==> src/rtl/trap_sched_if.sv <==
// -----------------------------------------------------------------------------
// trap_sched_if
//   Bundles the outputs of the trap scheduler toward the CSR unit and the
//   fetch redirect handshake.
//
//   master (scheduler side):
//     csr_trap_we    out  one-cycle CSR trap write strobe
//     csr_mepc       out  mepc value to write
//     csr_mcause     out  mcause value to write
//     csr_mtval      out  mtval value to write
//     csr_mret       out  one-cycle MRET strobe
//     redirect_valid out  redirect request to fetch
//     redirect_pc    out  redirect target
//     redirect_ready in   fetch accepts the redirect
//   slave (CSR unit / fetch side): the same signals with directions reversed.
// -----------------------------------------------------------------------------
interface trap_sched_if #(
  parameter int XLEN = 64
);
  logic            csr_trap_we;
  logic [XLEN-1:0] csr_mepc;
  logic [XLEN-1:0] csr_mcause;
  logic [XLEN-1:0] csr_mtval;
  logic            csr_mret;
  logic            redirect_valid;
  logic [XLEN-1:0] redirect_pc;
  logic            redirect_ready;

  modport master (
    output csr_trap_we, csr_mepc, csr_mcause, csr_mtval, csr_mret,
    output redirect_valid, redirect_pc,
    input  redirect_ready
  );

  modport slave (
    input  csr_trap_we, csr_mepc, csr_mcause, csr_mtval, csr_mret,
    input  redirect_valid, redirect_pc,
    output redirect_ready
  );
endinterface

==> src/rtl/trap_sched.sv <==
// -----------------------------------------------------------------------------
// trap_sched
//   Machine-mode trap/interrupt scheduler. Arbitrates synchronous exceptions,
//   MRET and the external/software/timer interrupts. Interrupts wait for the
//   pipeline to drain, then a one-cycle CSR trap write (mepc/mcause/mtval) is
//   issued followed by a redirect to the handler (or to mepc for MRET).
//
//   Optional feature macro: TRAP_VECTORED_EN
//     defined   : interrupts with mtvec[1:0] == 1 go to base + 4*code
//     undefined : every trap goes to base, mtvec[1:0] ignored
//
// Ports:
//   clk, reset        clock, asynchronous active-low reset
//   stall             blocks acceptance of exc_valid / mret_valid
//   mode              current privilege (3 = M)
//   mstatus_mie, mie  interrupt enables
//   mtvec, mepc       CSR values for trap entry / return
//   irq_ext/sw/timer  level interrupt sources
//   exc_valid/code/pc/tval  synchronous exception at commit
//   mret_valid        MRET at commit
//   pipe_empty        nothing in flight past decode
//   commit_npc        pc of next instruction (mepc for interrupts)
//   mip               combinational mip image
//   hold_fetch, busy  high whenever the scheduler is not idle
//   bus               CSR write strobes and fetch redirect handshake
// -----------------------------------------------------------------------------
module trap_sched #(
  parameter int XLEN      = 64,
  parameter int DRAIN_MAX = 15
) (
  input  logic            clk,
  input  logic            reset,
  input  logic            stall,
  input  logic [1:0]      mode,
  input  logic            mstatus_mie,
  input  logic [XLEN-1:0] mie,
  input  logic [XLEN-1:0] mtvec,
  input  logic [XLEN-1:0] mepc,
  input  logic            irq_ext,
  input  logic            irq_sw,
  input  logic            irq_timer,
  input  logic            exc_valid,
  input  logic [3:0]      exc_code,
  input  logic [XLEN-1:0] exc_pc,
  input  logic [XLEN-1:0] exc_tval,
  input  logic            mret_valid,
  input  logic            pipe_empty,
  input  logic [XLEN-1:0] commit_npc,
  output logic [XLEN-1:0] mip,
  output logic            hold_fetch,
  output logic            busy,
  trap_sched_if.master    bus
);

  localparam int CNT_W = $clog2(DRAIN_MAX + 1);
  localparam logic [CNT_W-1:0] CNT_MAX = CNT_W'(DRAIN_MAX);

  typedef enum logic [1:0] {IDLE, DRAIN, WRITE, REDIRECT} state_t;

  state_t          state;
  logic [CNT_W-1:0] cnt;
  logic [3:0]      code_q;
  logic [XLEN-1:0] epc_q;
  logic [XLEN-1:0] cause_q;
  logic [XLEN-1:0] tval_q;
  logic [XLEN-1:0] tgt_q;
  logic            we_q;
  logic            mret_q;
  logic            rv_q;

  logic            int_en;
  logic [XLEN-1:0] pend;
  logic            exc_go;
  logic            mret_go;

  // Fixed priority: external > software > timer.
  function automatic logic [3:0] irq_code(input logic e, input logic s);
    if (e)      return 4'd11;
    else if (s) return 4'd3;
    else        return 4'd7;
  endfunction

  function automatic logic [XLEN-1:0] irq_cause(input logic [3:0] c);
    return {1'b1, {(XLEN-5){1'b0}}, c};
  endfunction

  // Masking the mode bits keeps every mtvec bit referenced in both builds.
`ifdef TRAP_VECTORED_EN
  function automatic logic [XLEN-1:0] trap_target(input logic [XLEN-1:0] tvec,
                                                  input logic [XLEN-1:0] cause);
    logic [XLEN-1:0] base;
    base = tvec & ~{{(XLEN-2){1'b0}}, 2'b11};
    if (cause[XLEN-1] && (tvec[1:0] == 2'b01))
      return base + {{(XLEN-6){1'b0}}, cause[3:0], 2'b00};
    else
      return base;
  endfunction
`else
  function automatic logic [XLEN-1:0] trap_target(input logic [XLEN-1:0] tvec);
    return tvec & ~{{(XLEN-2){1'b0}}, 2'b11};
  endfunction
`endif

  assign mip     = XLEN'({irq_ext, 3'b000, irq_timer, 3'b000, irq_sw, 3'b000});
  assign int_en  = (mode != 2'd3) || mstatus_mie;
  assign pend    = mip & mie & {XLEN{int_en}};
  assign exc_go  = exc_valid & ~stall;
  assign mret_go = mret_valid & ~stall;

  assign busy       = (state != IDLE);
  assign hold_fetch = (state != IDLE);

  assign bus.csr_trap_we    = we_q;
  assign bus.csr_mepc       = epc_q;
  assign bus.csr_mcause     = cause_q;
  assign bus.csr_mtval      = tval_q;
  assign bus.csr_mret       = mret_q;
  assign bus.redirect_valid = rv_q;
  assign bus.redirect_pc    = tgt_q;

  always_ff @(posedge clk or negedge reset) begin
    if (!reset) begin
      state   <= IDLE;
      cnt     <= '0;
      code_q  <= '0;
      epc_q   <= '0;
      cause_q <= '0;
      tval_q  <= '0;
      tgt_q   <= '0;
      we_q    <= 1'b0;
      mret_q  <= 1'b0;
      rv_q    <= 1'b0;
    end else begin
      // Strobes are single-cycle unless re-asserted below.
      we_q   <= 1'b0;
      mret_q <= 1'b0;
      case (state)
        IDLE: begin
          if (exc_go) begin
            epc_q   <= exc_pc;
            cause_q <= {{(XLEN-4){1'b0}}, exc_code};
            tval_q  <= exc_tval;
            we_q    <= 1'b1;
            state   <= WRITE;
          end else if (mret_go) begin
            mret_q <= 1'b1;
            tgt_q  <= mepc;
            rv_q   <= 1'b1;
            state  <= REDIRECT;
          end else if (|pend) begin
            code_q  <= irq_code(pend[11], pend[3]);
            cause_q <= irq_cause(irq_code(pend[11], pend[3]));
            cnt     <= '0;
            state   <= DRAIN;
          end
        end
        DRAIN: begin
          // A committing exception overrides the interrupt being drained for.
          if (exc_go) begin
            epc_q   <= exc_pc;
            cause_q <= {{(XLEN-4){1'b0}}, exc_code};
            tval_q  <= exc_tval;
            we_q    <= 1'b1;
            state   <= WRITE;
          end else if (pipe_empty) begin
            epc_q  <= commit_npc;
            tval_q <= '0;
            we_q   <= 1'b1;
            state  <= WRITE;
          end else if (!pend[code_q] || (cnt == CNT_MAX)) begin
            state <= IDLE;
          end else begin
            cnt <= cnt + CNT_W'(1);
          end
        end
        WRITE: begin
`ifdef TRAP_VECTORED_EN
          tgt_q <= trap_target(mtvec, cause_q);
`else
          tgt_q <= trap_target(mtvec);
`endif
          rv_q  <= 1'b1;
          state <= REDIRECT;
        end
        REDIRECT: begin
          if (bus.redirect_ready) begin
            rv_q  <= 1'b0;
            state <= IDLE;
          end
        end
        default: state <= IDLE;
      endcase
    end
  end

endmodule
==> src/flat_wrapper.sv <==
// flat-port wrapper written by rule: the top's interface ports become plain ports
module trap_sched_flat 
#(
  parameter int XLEN      = 64,
  parameter int DRAIN_MAX = 15
)
  (clk, reset, stall, mode, mstatus_mie, mie, mtvec, mepc, irq_ext, irq_sw, irq_timer, exc_valid, exc_code, exc_pc, exc_tval, mret_valid, pipe_empty, commit_npc, mip, hold_fetch, busy, bus_csr_trap_we, bus_csr_mepc, bus_csr_mcause, bus_csr_mtval, bus_csr_mret, bus_redirect_valid, bus_redirect_pc, bus_redirect_ready);
  trap_sched_if #(.XLEN(XLEN)) bus_i ();
  input  logic clk;
  input  logic reset;
  input  logic stall;
  input  logic [1:0] mode;
  input  logic mstatus_mie;
  input  logic [XLEN-1:0] mie;
  input  logic [XLEN-1:0] mtvec;
  input  logic [XLEN-1:0] mepc;
  input  logic irq_ext;
  input  logic irq_sw;
  input  logic irq_timer;
  input  logic exc_valid;
  input  logic [3:0] exc_code;
  input  logic [XLEN-1:0] exc_pc;
  input  logic [XLEN-1:0] exc_tval;
  input  logic mret_valid;
  input  logic pipe_empty;
  input  logic [XLEN-1:0] commit_npc;
  output logic [XLEN-1:0] mip;
  output logic hold_fetch;
  output logic busy;
  output wire logic [$bits(bus_i.csr_trap_we)-1:0] bus_csr_trap_we;
  output wire logic [$bits(bus_i.csr_mepc)-1:0] bus_csr_mepc;
  output wire logic [$bits(bus_i.csr_mcause)-1:0] bus_csr_mcause;
  output wire logic [$bits(bus_i.csr_mtval)-1:0] bus_csr_mtval;
  output wire logic [$bits(bus_i.csr_mret)-1:0] bus_csr_mret;
  output wire logic [$bits(bus_i.redirect_valid)-1:0] bus_redirect_valid;
  output wire logic [$bits(bus_i.redirect_pc)-1:0] bus_redirect_pc;
  input wire logic [$bits(bus_i.redirect_ready)-1:0] bus_redirect_ready;
  assign bus_csr_trap_we = bus_i.csr_trap_we;
  assign bus_csr_mepc = bus_i.csr_mepc;
  assign bus_csr_mcause = bus_i.csr_mcause;
  assign bus_csr_mtval = bus_i.csr_mtval;
  assign bus_csr_mret = bus_i.csr_mret;
  assign bus_redirect_valid = bus_i.redirect_valid;
  assign bus_redirect_pc = bus_i.redirect_pc;
  assign bus_i.redirect_ready = bus_redirect_ready;
  trap_sched #(.XLEN(XLEN), .DRAIN_MAX(DRAIN_MAX)) u_core (.clk(clk), .reset(reset), .stall(stall), .mode(mode), .mstatus_mie(mstatus_mie), .mie(mie), .mtvec(mtvec), .mepc(mepc), .irq_ext(irq_ext), .irq_sw(irq_sw), .irq_timer(irq_timer), .exc_valid(exc_valid), .exc_code(exc_code), .exc_pc(exc_pc), .exc_tval(exc_tval), .mret_valid(mret_valid), .pipe_empty(pipe_empty), .commit_npc(commit_npc), .mip(mip), .hold_fetch(hold_fetch), .busy(busy), .bus(bus_i));
endmodule
==> config.mk <==
export PLATFORM = ihp-sg13g2
export DESIGN_NAME = trap_sched_flat
export DESIGN_NICKNAME = d
export VERILOG_FILES = /design/src/rtl/trap_sched_if.sv /design/src/rtl/trap_sched.sv /design/src/flat_wrapper.sv
export SDC_FILE = /design/constraint.sdc
export NUM_CORES = 1
export LEC_CHECK = 0
export ABC_AREA = 1
export BUFFER_PORTS_ARGS = -buffer_cell sg13g2_buf_1
export CORE_MARGIN = 20
export CORE_UTILIZATION = 40
export CTS_CLUSTER_SIZE = 8
export DETAILED_ROUTE_END_ITERATION = 8
export PLACE_DENSITY = 0.82
export SYNTH_ARGS = -nofsm -noshare
export SYNTH_HDL_FRONTEND = slang
export SYNTH_SLANG_ARGS = --single-unit
==> constraint.sdc <==
create_clock -name clk -period 1.57 [get_ports clk]
set_clock_uncertainty 0.15 [all_clocks]
set_input_delay 0.314 -clock clk [delete_from_list [all_inputs] [get_ports clk]]
set_output_delay 0.314 -clock clk [all_outputs]
set_load 0.005 [all_outputs]
Yosys cells after proc, flatten, opt, wreduce, memory -nomap -nowiden
Cells that the tools add are included.
{ "totals": {"latchBits": 0, "mem_bits_ro": 0, "ram_bits": 0, "regBits": 269, "memories": 0, "wordCells": 101} }
{ "classes": {"n_lt_le_gt_ge": 1, "n_bitwise": 7, "reduce_logical": 16, "n_eq_ne": 20, "add_sub_neg": 1, "shifts": 0, "mux": 46, "mul": 0, "n_div": 0} }
{ "ops": {"columns": ["op", "count"], "rows": [
  ["$mux 64", 12],
  ["$pmux 64 s2", 4],
  ["$and 12x64->64", 1],
  ["$and 64x64->64", 1],
  ["$reduce_or 64->1", 1],
  ["$mux 4", 7],
  ["$mux 2", 7],
  ["$ne 2x2->1 const B", 7],
  ["$reduce_and 4->1", 3],
  ["$mux 1", 10],
  ["$reduce_and 3->1", 3],
  ["$ne 2x1->1 const B", 4],
  ["$pmux 2 s4", 1],
  ["$pmux 4 s2", 1],
  ["$lt 4x7->1 const B", 1],
  ["$reduce_and 7->1", 1],
  ["$ne 3x2->1 const B", 2],
  ["$reduce_bool 2->1", 3],
  ["$add 4x1->4 const B", 1],
  ["$bmux 1 s4", 1],
  ["$eq 2x2->1 const B", 2],
  ["$eq 4x4->1 const B", 1],
  ["$ne 4x1->1 const B", 1],
  ["$ne 4x2->1 const B", 1],
  ["other kinds (11)", 15]
]} }

Logic depth before layout (Yosys ltp)
Gate-level depths: netlist of run 1.
{ "depth": {"word_depth": 11, "depth_mapped": 11} }

Worst setup path before layout of run 1
OpenSTA, ideal clock, no wires.
{ "synth_path": {"kind": "input to register", "startpoint": "input exc_valid", "endpoint": "register u_core.tval_q[16], in the netlist u_core.bus.csr_mtval[16]", "setup_time_ns": 0.126, "n_path_buf": 3, "path_slack_ns": 0.282, "arrival_time_ns": 1.011, "path_stages": 11, "cell_sequence": "inv_4 -> nor2_2 -> inv_4 -> nor2_2 -> inv_4 -> nand2_2 -> buf_8 -> buf_16 -> buf_16 -> nand3_1 -> o21ai_1"} }
{ "synth_via": {"elab_chain_len": 3} }
{ "synth_lines": {"columns": ["item", "line", "rtl"], "rows": [
  ["from (decl)", "flat_wrapper.sv:20", "input logic exc_valid;"],
  ["$and 1x1->1 *", "trap_sched.sv:107", "assign exc_go = exc_valid & ~stall;"],
  ["$ne 3x2->1 (no source line) (tied with other cells)", null, null],
  ["$reduce_and 3->1 (no source line) or $pmux 64 s2 (tied branches)", null, null],
  ["to (signal assigned)", "trap_sched.sv:142", "tval_q <= exc_tval;"],
  ["to (signal assigned)", "trap_sched.sv:162", "tval_q <= exc_tval;"],
  ["to (decl)", "trap_sched.sv:65", "logic [XLEN-1:0] tval_q;"]
]} }
Every way passes the cells marked *; elsewhere a longest branch is shown, timed or not.
A chain may end at the register's enable or synchronous reset.

Worst setup path in the final report of run 1
{ "layout_path": {"startpoint": "register u_core.state[1]", "endpoint": "register u_core.tgt_q[9], in the netlist u_core.bus.redirect_pc[9]"} }
{ "layout_via": {"elab_chain_len": 3} }
{ "layout_lines": {"columns": ["item", "line", "rtl"], "rows": [
  ["from (decl)", "trap_sched.sv:60", "state_t state;"],
  ["from (signal assigned)", "trap_sched.sv:123", "state <= IDLE;"],
  ["from (signal assigned)", "trap_sched.sv:144", "state <= WRITE;"],
  ["from (signal assigned)", "trap_sched.sv:149", "state <= REDIRECT;"],
  ["$eq 2x2->1 or $logic_not 2->1 (tied branches)", "trap_sched.sv:137", "case (state)"],
  ["$reduce_bool 2->1 (no source line) (tied with other cells)", null, null],
  ["$reduce_and 3->1 (no source line)", null, null],
  ["to (signal assigned)", "trap_sched.sv:147", "tgt_q <= mepc;"],
  ["to (signal assigned)", "trap_sched.sv:180", "tgt_q <= trap_target(mtvec);"],
  ["to (decl)", "trap_sched.sv:66", "logic [XLEN-1:0] tgt_q;"]
]} }
Parallel ways exist; a longest one is shown, timed or not.

==> results of run 1 <==
## layout make-up
class / instances / area share [%]
clock inverter: 1 / 0.02128
clock buffer: 34 / 5.604
sequential: 209 / 40.04
multi-input combinational: 731 / 25.45
tie: 120 / 3.405
inverter: 88 / 1.944
timing repair buffer: 752 / 23.54
## worst max-delay path by stage
stage,start,cells after the start,end
after floorplan,exc_valid,11,u_core.bus.csr_mtval[16]
after global placement,exc_valid,11,u_core.bus.csr_mepc[19]
after detailed placement,exc_valid,13,u_core.bus.csr_mepc[57]
after CTS,u_core.state[0],11,u_core.bus.csr_mepc[57]
after global routing,u_core.state[1],8,u_core.bus.redirect_pc[5]
final,u_core.state[1],9,u_core.bus.redirect_pc[9]
## sequential cells by signal, indices dropped and copies added, names as in the netlist
name	cells
u_core.bus.csr_mret	1
u_core.bus.csr_mcause	5
u_core.bus.csr_trap_we	1
u_core.bus.csr_mtval	64
u_core.bus.csr_mepc	64
u_core.code_q	3
u_core.cnt	4
u_core.bus.redirect_pc	64
u_core.bus.redirect_valid	1
u_core.state	2
## through the flow
step,hold slack (ns),instance area [um^2]
after CTS,0.002338,25540
after floorplan,0.1248,20480
after global placement,0.1278,23980
final,0.02958,25580
after global routing,0.0007122,25580
after detailed placement,0.1368,24040
## cell families (layout without fill, tap and decap cells)
logic type      Yosys count  after routing  share of synthesized area [%]
buf+inv                 293            875                          14.67
simple gates            397            397                          17.03
compound gates          334            334                          16.08
flops                   209            209                          52.18
other cells               1            120                        0.03699
## per-layer routing
metal / vias up / GRT usage [%]
Metal5: - / 0
Metal4: 2 / 0.3277
Metal3: 337 / 18.09
Metal2: 5095 / 27.05
Metal1: 5364 / -
## synth_stat cells (all sizes together)
library cell and number:
buf 205, o21ai 134, tielo 1, nand4 3, nor4 1, nand3 73, nor2b 66, nor2 146
nand3b 1, a21oi 196, a22oi 2, inv 88, nand2 37, dfrbpq 209, a21o 2, nor3 6
nand2b 64
## power groups by stage
| stage | clock network [mW] | logic [mW] | registers, mW |
|---|---|---|---|
| floorplan | 0 | 4.64 | 11.4 |
| global placement | 0 | 7.15 | 11.4 |
| detailed placement | 0 | 7.44 | 11.4 |
| CTS | 4.48 | 7.54 | 11.4 |
| global route | 4.65 | 8.39 | 11.6 |
| finish | 4.45 | 7.60 | 11.4 |
## tightest hold or removal path: cells and delay by family
family	cells	cell delay, ns
buffers and inverters	1	0.05
AO/OA/AOI/OAI	1	0.04
AND/OR/NAND/NOR	1	0.04
## repair_timing
item | CTS | global route
hold buffers | 2 | 2
pin swaps | 2 | 1
gates resized for setup | 4 | 4
endpoints found under the setup margin | 18 | 19
endpoints found under the hold margin | 2 | 2
setup buffers | 2 | 0
==> impl_metrics.env, run 1 <==
export IMPL_metal3WireLength_mm=27.69
export IMPL_netSwitchingFraction_pct=29.25
export IMPL_routabilityCongestion=0.6491
export IMPL_syn_cell_area_um2=19620
export IMPL_critPathMaxFanout=8
export IMPL_clock_input_transition_at_the_sequential_cells_of_the_worst_setup_and_hold_paths_ns=0.03
export IMPL_regToRegStartpoint="u_core.state[1]"
export IMPL_post_layout_worst_setup_margin_ns=0.09354
export IMPL_detail_route_vias_per_cell=5.580
export IMPL_worst_path_dominant_cell_family="simple AND/OR/NAND/NOR gates"
export IMPL_routed_via_count=10800
export IMPL_floorplan_initialDensity_pct=41.15
export IMPL_post_synth_cell_area_avg_um2=15.90
export IMPL_finalNetCount=2335
export IMPL_antenna_cells=0
export IMPL_ys_warnings_count=1
export IMPL_grt_use_total_pct=11.13
export IMPL_worst_slew_margin_rel_pct=90.40
export IMPL_crit_path_frequent_cell="nor2_2"
export IMPL_fillers=2577
export IMPL_worst_pin_slew_ns=0.2406
export IMPL_detailedRoute_firstIterationViolations=784
export IMPL_reg2reg_depth=9
export IMPL_layout_common_cells="buf_1 (680), dfrbpq_1 (208), a21oi_1 (173), nor2_1 (139), o21ai_1 (134)"
export IMPL_drt_metal2_wl_mm=30.33
export IMPL_die_height_um=261.5
export IMPL_remaining_drc_errors=0
export IMPL_detail_route_wirelength_mm=60.77
export IMPL_number_of_global_route_vias_before_repair=10820
export IMPL_total_switching_power_mw=6.860
export IMPL_finalCriticalPeriod_ns=1.476
export IMPL_timing_final_setup_violations=0
export IMPL_ys_types=27
export IMPL_leading_cell_types_by_total_area_after_synthesis="dfrbpq_1 (52%), a21oi_1 (8.1%), o21ai_1 (6.2%)"
export IMPL_place_detailed_hpwl_mm=52.06
export IMPL_whs_path_depth=3
export IMPL_worstHoldPathType="input pin to register"
export IMPL_crit_required_ns=1.59
export IMPL_uppermost_routed_layer="Metal5"
export IMPL_grt_start_max_net_pins=9
export IMPL_power_per_cell_area_nw_per_um2=917.1
export IMPL_core_area_um2=47680
export IMPL_grt_ovfl_total=0
export IMPL_power_frac_comb_pct=32.4
export IMPL_timing_rr_end="u_core.bus.redirect_pc[9]"
export IMPL_proportion_of_netlist_area_held_by_the_largest_area_contributor_pct=52.18
export IMPL_critical_path_max_stage_delay_ns=0.25
export IMPL_drt_pass1_iter_count=5
export IMPL_antenna_found_initial=0
export IMPL_finish_cell_count_without_fillers=1935
export IMPL_rows=57
export IMPL_place_detailed_instances=1895
export IMPL_cts_num_sinks=209
export IMPL_power_mw=23.45
export IMPL_fraction_of_layout_cells_with_a_size_suffix_above_1_pct=7.545
export IMPL_layout_commonest_cell="buf_1"
export IMPL_synthesis_instances=1234
export IMPL_cts_tree="built"
export IMPL_max_clock_path_buffers=3
export IMPL_worst_setup_path_start_kind="register"
export IMPL_seq_power_share_pct=48.6
export IMPL_metal4RoutedLength_mm=2.751
export IMPL_path_cells="nor2_2 > o21ai_1 > nand2_2 > nor2_2 > buf_8 > buf_2 > buf_1 > nor2_1 > a21oi_1"
export IMPL_irDropWorstVdd_mv=12.69
export IMPL_port_buffers=542
export IMPL_die_w_um=261.5
export IMPL_drv_slew=0
export IMPL_r2r_slack_ns=0.09
export IMPL_final_period_utilization_pct=94.04
export IMPL_p_int_mw=16.59
export IMPL_synth_ff_latch_count=209
export IMPL_detailedPlace_worstSlack_ns=-0.3077
export IMPL_power_frac_clock_pct=19.0
export IMPL_cap_violations=0
export IMPL_cts_htree_levels=2
export IMPL_timing_worst_setup_path_type="register to register"
export IMPL_grt_setup_unrepaired="false"
export IMPL_tritoncts_num_buffers=32
export IMPL_postRouteAntennaNets=0
export IMPL_synth_seq_area_share_pct=52.18
export IMPL_hold_path_startpoint="exc_tval[60]"
export IMPL_power_static_leakage_nw=1561
export IMPL_setup_tns_final_ns=0
export IMPL_register_area_um2=10240
export IMPL_floorplan_die_area_um2=68370
export IMPL_min_to="u_core.bus.csr_mtval[60]"
export IMPL_cts_root_buffer_cell="buf_8"
export IMPL_syn_to_final_growth_pct=30.35
export IMPL_well_tap_count=0
export IMPL_worst_endpoint_arrival_ns=1.49
export IMPL_outcome="complete, no violations"
export IMPL_synth_area_leader_cell="dfrbpq_1"
export IMPL_final_core_util_pct=53.64
export IMPL_cp_slowest_cell="dfrbpq_1"
export IMPL_timing_hold_violations_final=0
export IMPL_drv_fanout=0
export IMPL_grt_first_pass_wirelength_mm=85.51
export IMPL_max_freq_ghz=0.6773
export IMPL_detail_route_wl_per_cell_um=31.40
export IMPL_clkLatencyLatePin_ns=0.30
export IMPL_multi_input_comb_area_um2=6508
export IMPL_i_o_pin_count=726
export IMPL_cp_end_kind="register"
export IMPL_cp_buffers_inverters=3
(Power assumes the default switching activity.)
==> run 2: changes to the inputs <==
--- a/config.mk
+++ b/config.mk
@@ -7,11 +7,13 @@
 export LEC_CHECK = 0
 export ABC_AREA = 1
 export BUFFER_PORTS_ARGS = -buffer_cell sg13g2_buf_1
+export CELL_PAD_IN_SITES_DETAIL_PLACEMENT = 1
+export CELL_PAD_IN_SITES_GLOBAL_PLACEMENT = 2
 export CORE_MARGIN = 20
-export CORE_UTILIZATION = 40
+export CORE_UTILIZATION = 26
 export CTS_CLUSTER_SIZE = 8
 export DETAILED_ROUTE_END_ITERATION = 8
-export PLACE_DENSITY = 0.82
+export PLACE_DENSITY = 0.89
 export SYNTH_ARGS = -nofsm -noshare
 export SYNTH_HDL_FRONTEND = slang
 export SYNTH_SLANG_ARGS = --single-unit
==> run 2 against run 1 <==
  * Worst hold slack improved by 0.011 ns
  * Non-clock buffer count up 76
  * Clock power up 1%
==> impl_metrics.env, run 2 (synthesized netlist as in run 1, its figures left out) <==
export IMPL_worst_slew_margin_rel_pct=90.27
export IMPL_detail_route_wirelength_mm=67.58
export IMPL_cts_root_buffer_cell="buf_8"
export IMPL_cp_slowest_cell="dfrbpq_1"
export IMPL_busiest_layer="Metal2"
export IMPL_place_detailed_hpwl_mm=54.85
export IMPL_grt_start_max_net_pins=9
export IMPL_timing_final_setup_violations=0
export IMPL_routed_via_count=10760
export IMPL_floorplan_die_area_um2=99040
export IMPL_critPathMaxFanout=8
export IMPL_power_per_cell_area_nw_per_um2=902.3
export IMPL_worst_pin_slew_ns=0.2440
export IMPL_drt_pass1_iter_count=4
export IMPL_number_of_global_route_vias_before_repair=11380
export IMPL_max_clock_path_buffers=3
export IMPL_detail_route_wl_per_cell_um=33.60
export IMPL_worst_path_dominant_cell_family="buffers and inverters"
export IMPL_postLayoutCellArea_um2=26910
export IMPL_finish_cell_count_without_fillers=2011
export IMPL_port_buffers=542
export IMPL_fraction_of_layout_cells_with_a_size_suffix_above_1_pct=8.105
export IMPL_power_static_leakage_nw=2881
export IMPL_grt_use_total_pct=8.294
export IMPL_detailedPlace_worstSlack_ns=-0.2162
export IMPL_core_area_um2=73560
export IMPL_postRouteAntennaNets=0
export IMPL_drv_fanout=0
export IMPL_rows=71
export IMPL_timing_hold_violations_final=0
export IMPL_setup_tns_final_ns=0
export IMPL_worst_setup_path_endpoint="u_core.bus.csr_mtval[9]"
export IMPL_grtUsagemetal2_pct=20.94
export IMPL_irDropWorstVdd_mv=14.86
export IMPL_crit_required_ns=1.59
export IMPL_whs_ns=0.04044
export IMPL_place_area_um2=24490
export IMPL_worstHoldPathType="input pin to register"
export IMPL_timing_worst_setup_path_type="register to register"
export IMPL_floorplan_initialDensity_pct=26.67
export IMPL_antenna_cells=0
export IMPL_layout_commonest_cell="buf_1"
export IMPL_die_height_um=314.7
export IMPL_regToRegStartpoint="u_core.state[0]"
export IMPL_finalNetCount=2411
export IMPL_i_o_pin_count=726
export IMPL_worstSetupStartpoint="u_core.state[0]"
export IMPL_gr_usage_metal3_pct=12.98
export IMPL_syn_to_final_growth_pct=37.17
export IMPL_antenna_found_initial=0
export IMPL_die_w_um=314.7
export IMPL_critical_path_cell_count=10
export IMPL_cp_end_kind="register"
export IMPL_post_layout_worst_setup_margin_ns=0.1022
export IMPL_layout_common_cells="buf_1 (683), dfrbpq_1 (209), a21oi_1 (175), nor2_1 (139), o21ai_1 (134)"
export IMPL_critical_path_max_stage_delay_ns=0.24
export IMPL_r2r_slack_ns=0.10
export IMPL_cp_buffers_inverters=5
export IMPL_reg2reg_depth=10
export IMPL_final_period_utilization_pct=93.49
export IMPL_clkLatencyLatePin_ns=0.31
export IMPL_drv_slew=0
export IMPL_use_metal4_pct=0.06031
export IMPL_finalCriticalPeriod_ns=1.468
export IMPL_worst_endpoint_arrival_ns=1.49
export IMPL_remaining_drc_errors=0
export IMPL_cap_violations=0
export IMPL_grt_first_pass_wirelength_mm=92.67
export IMPL_path_cells="inv_1 > nor2_2 > o21ai_1 > nand2_2 > buf_16 > buf_16 > buf_4 > buf_1 > nand3_1 > o21ai_1"
export IMPL_power_mw=24.29
export IMPL_cts_htree_levels=2
export IMPL_grt_ovfl_total=0
export IMPL_detailedRoute_firstIterationViolations=487
export IMPL_outcome="complete, no violations"
export IMPL_tritoncts_num_buffers=32
export IMPL_cts_num_sinks=209
export IMPL_max_freq_ghz=0.6813
export IMPL_routabilityCongestion=0.6346
export IMPL_place_detailed_instances=1915
export IMPL_cts_tree="built"
export IMPL_timing_rr_end="u_core.bus.csr_mtval[9]"
export IMPL_clock_input_transition_at_the_sequential_cells_of_the_worst_setup_and_hold_paths_ns=0.03
export IMPL_final_core_util_pct=36.59
export IMPL_detail_route_vias_per_cell=5.353
export IMPL_worst_setup_path_start_kind="register"
export IMPL_well_tap_count=0
==> run 2: cell count changes in the layout (fill, tap and decap cells not counted), sizes merged <==
| cell | before | now |
|---|---|---|
| dlygate4sd3 | 4 | 57 |
| buf | 782 | 805 |
==> run 2: worst min path at each step <==
stage                     depth (start not counted)  slack, ns                       from                         to
after global routing                              3      0.004               exc_tval[31]   u_core.bus.csr_mtval[31]
final                                             3       0.04                exc_tval[0]    u_core.bus.csr_mtval[0]
after floorplan                                   2       0.12              u_core.cnt[2]              u_core.cnt[2]
after global placement                            2       0.13   u_core.bus.csr_mcause[1]   u_core.bus.csr_mcause[1]
after detailed placement                          2       0.13  u_core.bus.csr_mcause[63]  u_core.bus.csr_mcause[63]
after CTS                                         3     0.0005               exc_tval[62]   u_core.bus.csr_mtval[62]
==> run 2: worst min-delay path, stage by stage <==
cell and delay [ns]:
buf_1 0.05, nand3_1 0.05, o21ai_1 0.05
==> run 2: area by class of cell <==
type                       instances  area, um^2
multi-input combinational        731        6497
inverter                          88       497.1
fill                            5426       46640
clock inverter                     1       5.443
sequential                       209       10240
clock buffer                      34        1433
timing repair buffer             828        7372
tie                              120       870.9
==> run 2: routing by layer <==
metal	wire (um)	part of all wire [%]
Metal3	29070	43
Metal2	37330	55
Metal5	0	0
Metal4	1173	1.7
==> run 2: repair_timing <==
| action | in CTS | in global routing |
|---|---|---|
| setup buffers | 2 | 3 |
| endpoints found under the hold margin | 52 | 5 |
| pin swaps | 2 | 2 |
| gates resized for setup | 1 | 5 |
| setup endpoints to repair | 26 | 40 |
| hold buffers | 52 | 5 |
==> run 2: where the power goes <==
group / total (mW) / internal (mW) / switching, mW
sequential: 11.4 / 10.6 / 0.820
combinational: 8.36 / 3.52 / 4.84
clock: 4.50 / 2.90 / 1.59
total: 24.3 / 17.0 / 7.25
==> run 3: changes to the inputs <==
--- a/config.mk
+++ b/config.mk
@@ -5,7 +5,6 @@
 export SDC_FILE = /design/constraint.sdc
 export NUM_CORES = 1
 export LEC_CHECK = 0
-export ABC_AREA = 1
 export BUFFER_PORTS_ARGS = -buffer_cell sg13g2_buf_1
 export CELL_PAD_IN_SITES_DETAIL_PLACEMENT = 1
 export CELL_PAD_IN_SITES_GLOBAL_PLACEMENT = 2
@@ -13,7 +12,7 @@
 export CORE_UTILIZATION = 26
 export CTS_CLUSTER_SIZE = 8
 export DETAILED_ROUTE_END_ITERATION = 8
-export PLACE_DENSITY = 0.89
+export PLACE_DENSITY = 0.91
 export SYNTH_ARGS = -nofsm -noshare
 export SYNTH_HDL_FRONTEND = slang
 export SYNTH_SLANG_ARGS = --single-unit
==> run 3 against run 2 <==
  * Utilization up 0.55 points
  * First-iteration DRC count increased by 6.0%
  * Die area fell by 3.6%
  * Critical endpoint is now u_core.cnt[0]
==> impl_metrics.env, run 3 <==
export IMPL_outcome="complete, no violations"
export IMPL_detail_route_vias_per_cell=5.438
export IMPL_cts_htree_levels=2
export IMPL_grt_ovfl_total=0
export IMPL_number_of_global_route_vias_before_repair=11490
export IMPL_post_synth_cell_area_avg_um2=15.48
export IMPL_post_layout_worst_setup_margin_ns=0.09150
export IMPL_floorplan_die_area_um2=95460
export IMPL_drv_slew=0
export IMPL_syn_to_final_growth_pct=40.43
export IMPL_remaining_drc_errors=0
export IMPL_timing_rr_end="u_core.bus.redirect_pc[35]"
export IMPL_worst_setup_path_start_kind="input pin"
export IMPL_timing_hold_violations_final=0
export IMPL_finalCriticalPeriod_ns=1.479
export IMPL_core_area_um2=71120
export IMPL_cp_end_kind="register"
export IMPL_place_detailed_instances=1876
export IMPL_cap_violations=0
export IMPL_place_detailed_hpwl_mm=57.01
export IMPL_synth_ff_latch_count=209
export IMPL_proportion_of_netlist_area_held_by_the_largest_area_contributor_pct=54.43
export IMPL_synth_most_common_cell="dfrbpq_1"
export IMPL_clock_input_transition_at_the_sequential_cells_of_the_worst_setup_and_hold_paths_ns=0.03
export IMPL_rows=70
export IMPL_synthesis_instances=1215
export IMPL_detail_route_wirelength_mm=68.61
export IMPL_detail_route_wl_per_cell_um=34.86
export IMPL_irDropWorstVdd_mv=13.10
export IMPL_timing_final_setup_violations=0
export IMPL_detailedPlace_worstSlack_ns=-0.1200
export IMPL_r2r_slack_ns=0.12
export IMPL_routed_via_count=10700
export IMPL_grt_first_pass_wirelength_mm=96.45
export IMPL_regToRegStartpoint="u_core.state[1]"
export IMPL_clkLatencyLatePin_ns=0.32
export IMPL_finish_cell_count_without_fillers=1968
export IMPL_worstHoldPathType="input pin to register"
export IMPL_power_static_leakage_nw=2764
export IMPL_syn_cell_area_um2=18810
export IMPL_grt_use_total_pct=9.050
export IMPL_die_w_um=309.0
export IMPL_fraction_of_layout_cells_with_a_size_suffix_above_1_pct=6.606
export IMPL_critPathMaxFanout=4
export IMPL_drt_pass1_iter_count=4
export IMPL_finalNetCount=2368
export IMPL_drv_fanout=0
export IMPL_reg2reg_depth=8
export IMPL_die_height_um=309.0
export IMPL_cts_root_buffer_cell="buf_8"
export IMPL_layout_commonest_cell="buf_1"
export IMPL_port_buffers=542
export IMPL_timing_worst_setup_path_type="input pin to register"
export IMPL_worst_slew_margin_rel_pct=87.63
export IMPL_ys_warnings_count=1
export IMPL_fillers=5238
export IMPL_worst_endpoint_arrival_ns=1.53
export IMPL_ys_types=29
export IMPL_floorplan_initialDensity_pct=26.45
export IMPL_worstSetupStartpoint="mie[7]"
export IMPL_synth_seq_area_share_pct=54.43
export IMPL_max_clock_path_buffers=3
export IMPL_leading_cell_types_by_total_area_after_synthesis="dfrbpq_1 (54%), a21oi_1 (9.4%), o21ai_1 (6.4%)"
export IMPL_worst_setup_path_endpoint="u_core.cnt[0]"
export IMPL_routabilityCongestion=0.6270
export IMPL_crit_required_ns=1.62
export IMPL_antenna_found_initial=0
export IMPL_power_per_cell_area_nw_per_um2=882.7
export IMPL_max_freq_ghz=0.6764
export IMPL_cts_tree="built"
export IMPL_final_period_utilization_pct=94.17
export IMPL_tritoncts_num_buffers=32
export IMPL_i_o_pin_count=726
export IMPL_detailedRoute_firstIterationViolations=516
export IMPL_well_tap_count=0
export IMPL_grt_setup_unrepaired="false"
export IMPL_synth_main_ff_cell="dfrbpq_1"
export IMPL_synth_area_leader_cell="dfrbpq_1"
export IMPL_grt_start_max_net_pins=9
export IMPL_layout_common_cells="buf_1 (667), dfrbpq_1 (208), a21oi_1 (194), o21ai_1 (133), and2_1 (129)"
export IMPL_cts_num_sinks=209
export IMPL_antenna_cells=0
export IMPL_synthTopCellsByCount="dfrbpq_1 (209), a21oi_1 (194), buf_1 (144)"
export IMPL_postRouteAntennaNets=0
export IMPL_worst_pin_slew_ns=0.3101
-- run 3: cell types whose count changed after synthesis, moves of 32 or more --
cell / delta
and2_1: +129
buf_2: +32
nand2_1: +47
nand2b_1: -60
nor2_1: -68
nor2b_1: -63
-- run 3: worst min-delay path by stage --
stage | depth (start not counted) | start | to | slack [ns]
detailed placement | 2 | u_core.bus.redirect_pc[39] | u_core.bus.redirect_pc[39] | 0.12
floorplan | 2 | u_core.cnt[3] | u_core.cnt[3] | 0.11
finish | 3 | exc_tval[25] | u_core.bus.csr_mtval[25] | 0.02
global placement | 2 | u_core.bus.redirect_pc[13] | u_core.bus.redirect_pc[13] | 0.12
CTS | 3 | exc_tval[16] | u_core.bus.csr_mtval[16] | 0.000006
global route | 3 | exc_tval[16] | u_core.bus.csr_mtval[16] | -0.001
-- run 3: cells by family after synthesis --
logic type | after synthesis | synth area share, %
other cells | 1 | 0.03858
buf+inv | 287 | 11.64
flops | 209 | 54.43
compound gates | 341 | 16.69
mux | 4 | 0.3858
simple gates | 373 | 16.81
-- run 3: area by class of cell --
| class | instances | area (um^2) | share of cell area, % |
|---|---|---|---|
| Tie cell | 120 | 870.9 | 3.297 |
| Multi-Input combinational cell | 718 | 6378 | 24.14 |
| Sequential cell | 209 | 10240 | 38.77 |
| Inverter | 77 | 419.1 | 1.587 |
| Clock inverter | 1 | 5.443 | 0.02061 |
| Clock buffer | 34 | 1433 | 5.427 |
| Timing Repair Buffer | 809 | 7067 | 26.76 |
-- run 3: report_power, final --
group          switching [mW]  internal [mW]  total (mW)
Clock                    1.63           2.90        4.54
Combinational            4.23           3.08        7.31
Sequential              0.821           10.6        11.5
-- run 3: worst max-delay path, stage by stage --
cell and delay [ns]:
dlygate4sd3_1 0.36, buf_1 0.09, nand2_1 0.10, o21ai_1 0.17, nand3_1 0.14, buf_1 0.14, or4_1 0.17, nand3_1 0.05
-- run 3: metrics by stage --
step	utilization (%)	hold slack [ns]	TNS, ns	power (mW)	area (um^2)
2_1_floorplan	-	0.1119	0	14.85	19670
3_3_place_gp	33.77	0.1208	-0.04998	18.38	24020
6_report	37.14	0.02360	0	23.32	26410
4_1_cts	37.03	0.000005967	0	23.40	26340
5_1_grt	37.14	-0.001144	0	24.66	26410
3_5_place_dp	33.81	0.1240	-1.068	18.71	24040
-- run 3: layer usage --
metal | part of all wire [%] | routed length (um) | up-vias | global-route usage [%]
Metal1 | - | - | 5451 | -
Metal2 | 53 | 36210 | 5083 | 22.26
Metal3 | 45 | 30750 | 167 | 14.47
Metal4 | 2.4 | 1649 | 0 | 0.2509
Metal5 | 0 | 0 | - | 0
-- run 3: repair_timing --
action / in CTS / in global routing
setup endpoints to repair: 1 / 31
endpoints found under the hold margin: 52 / 4
setup buffers: 1 / 0
gates resized for setup: 0 / 4
hold buffers: 52 / 4
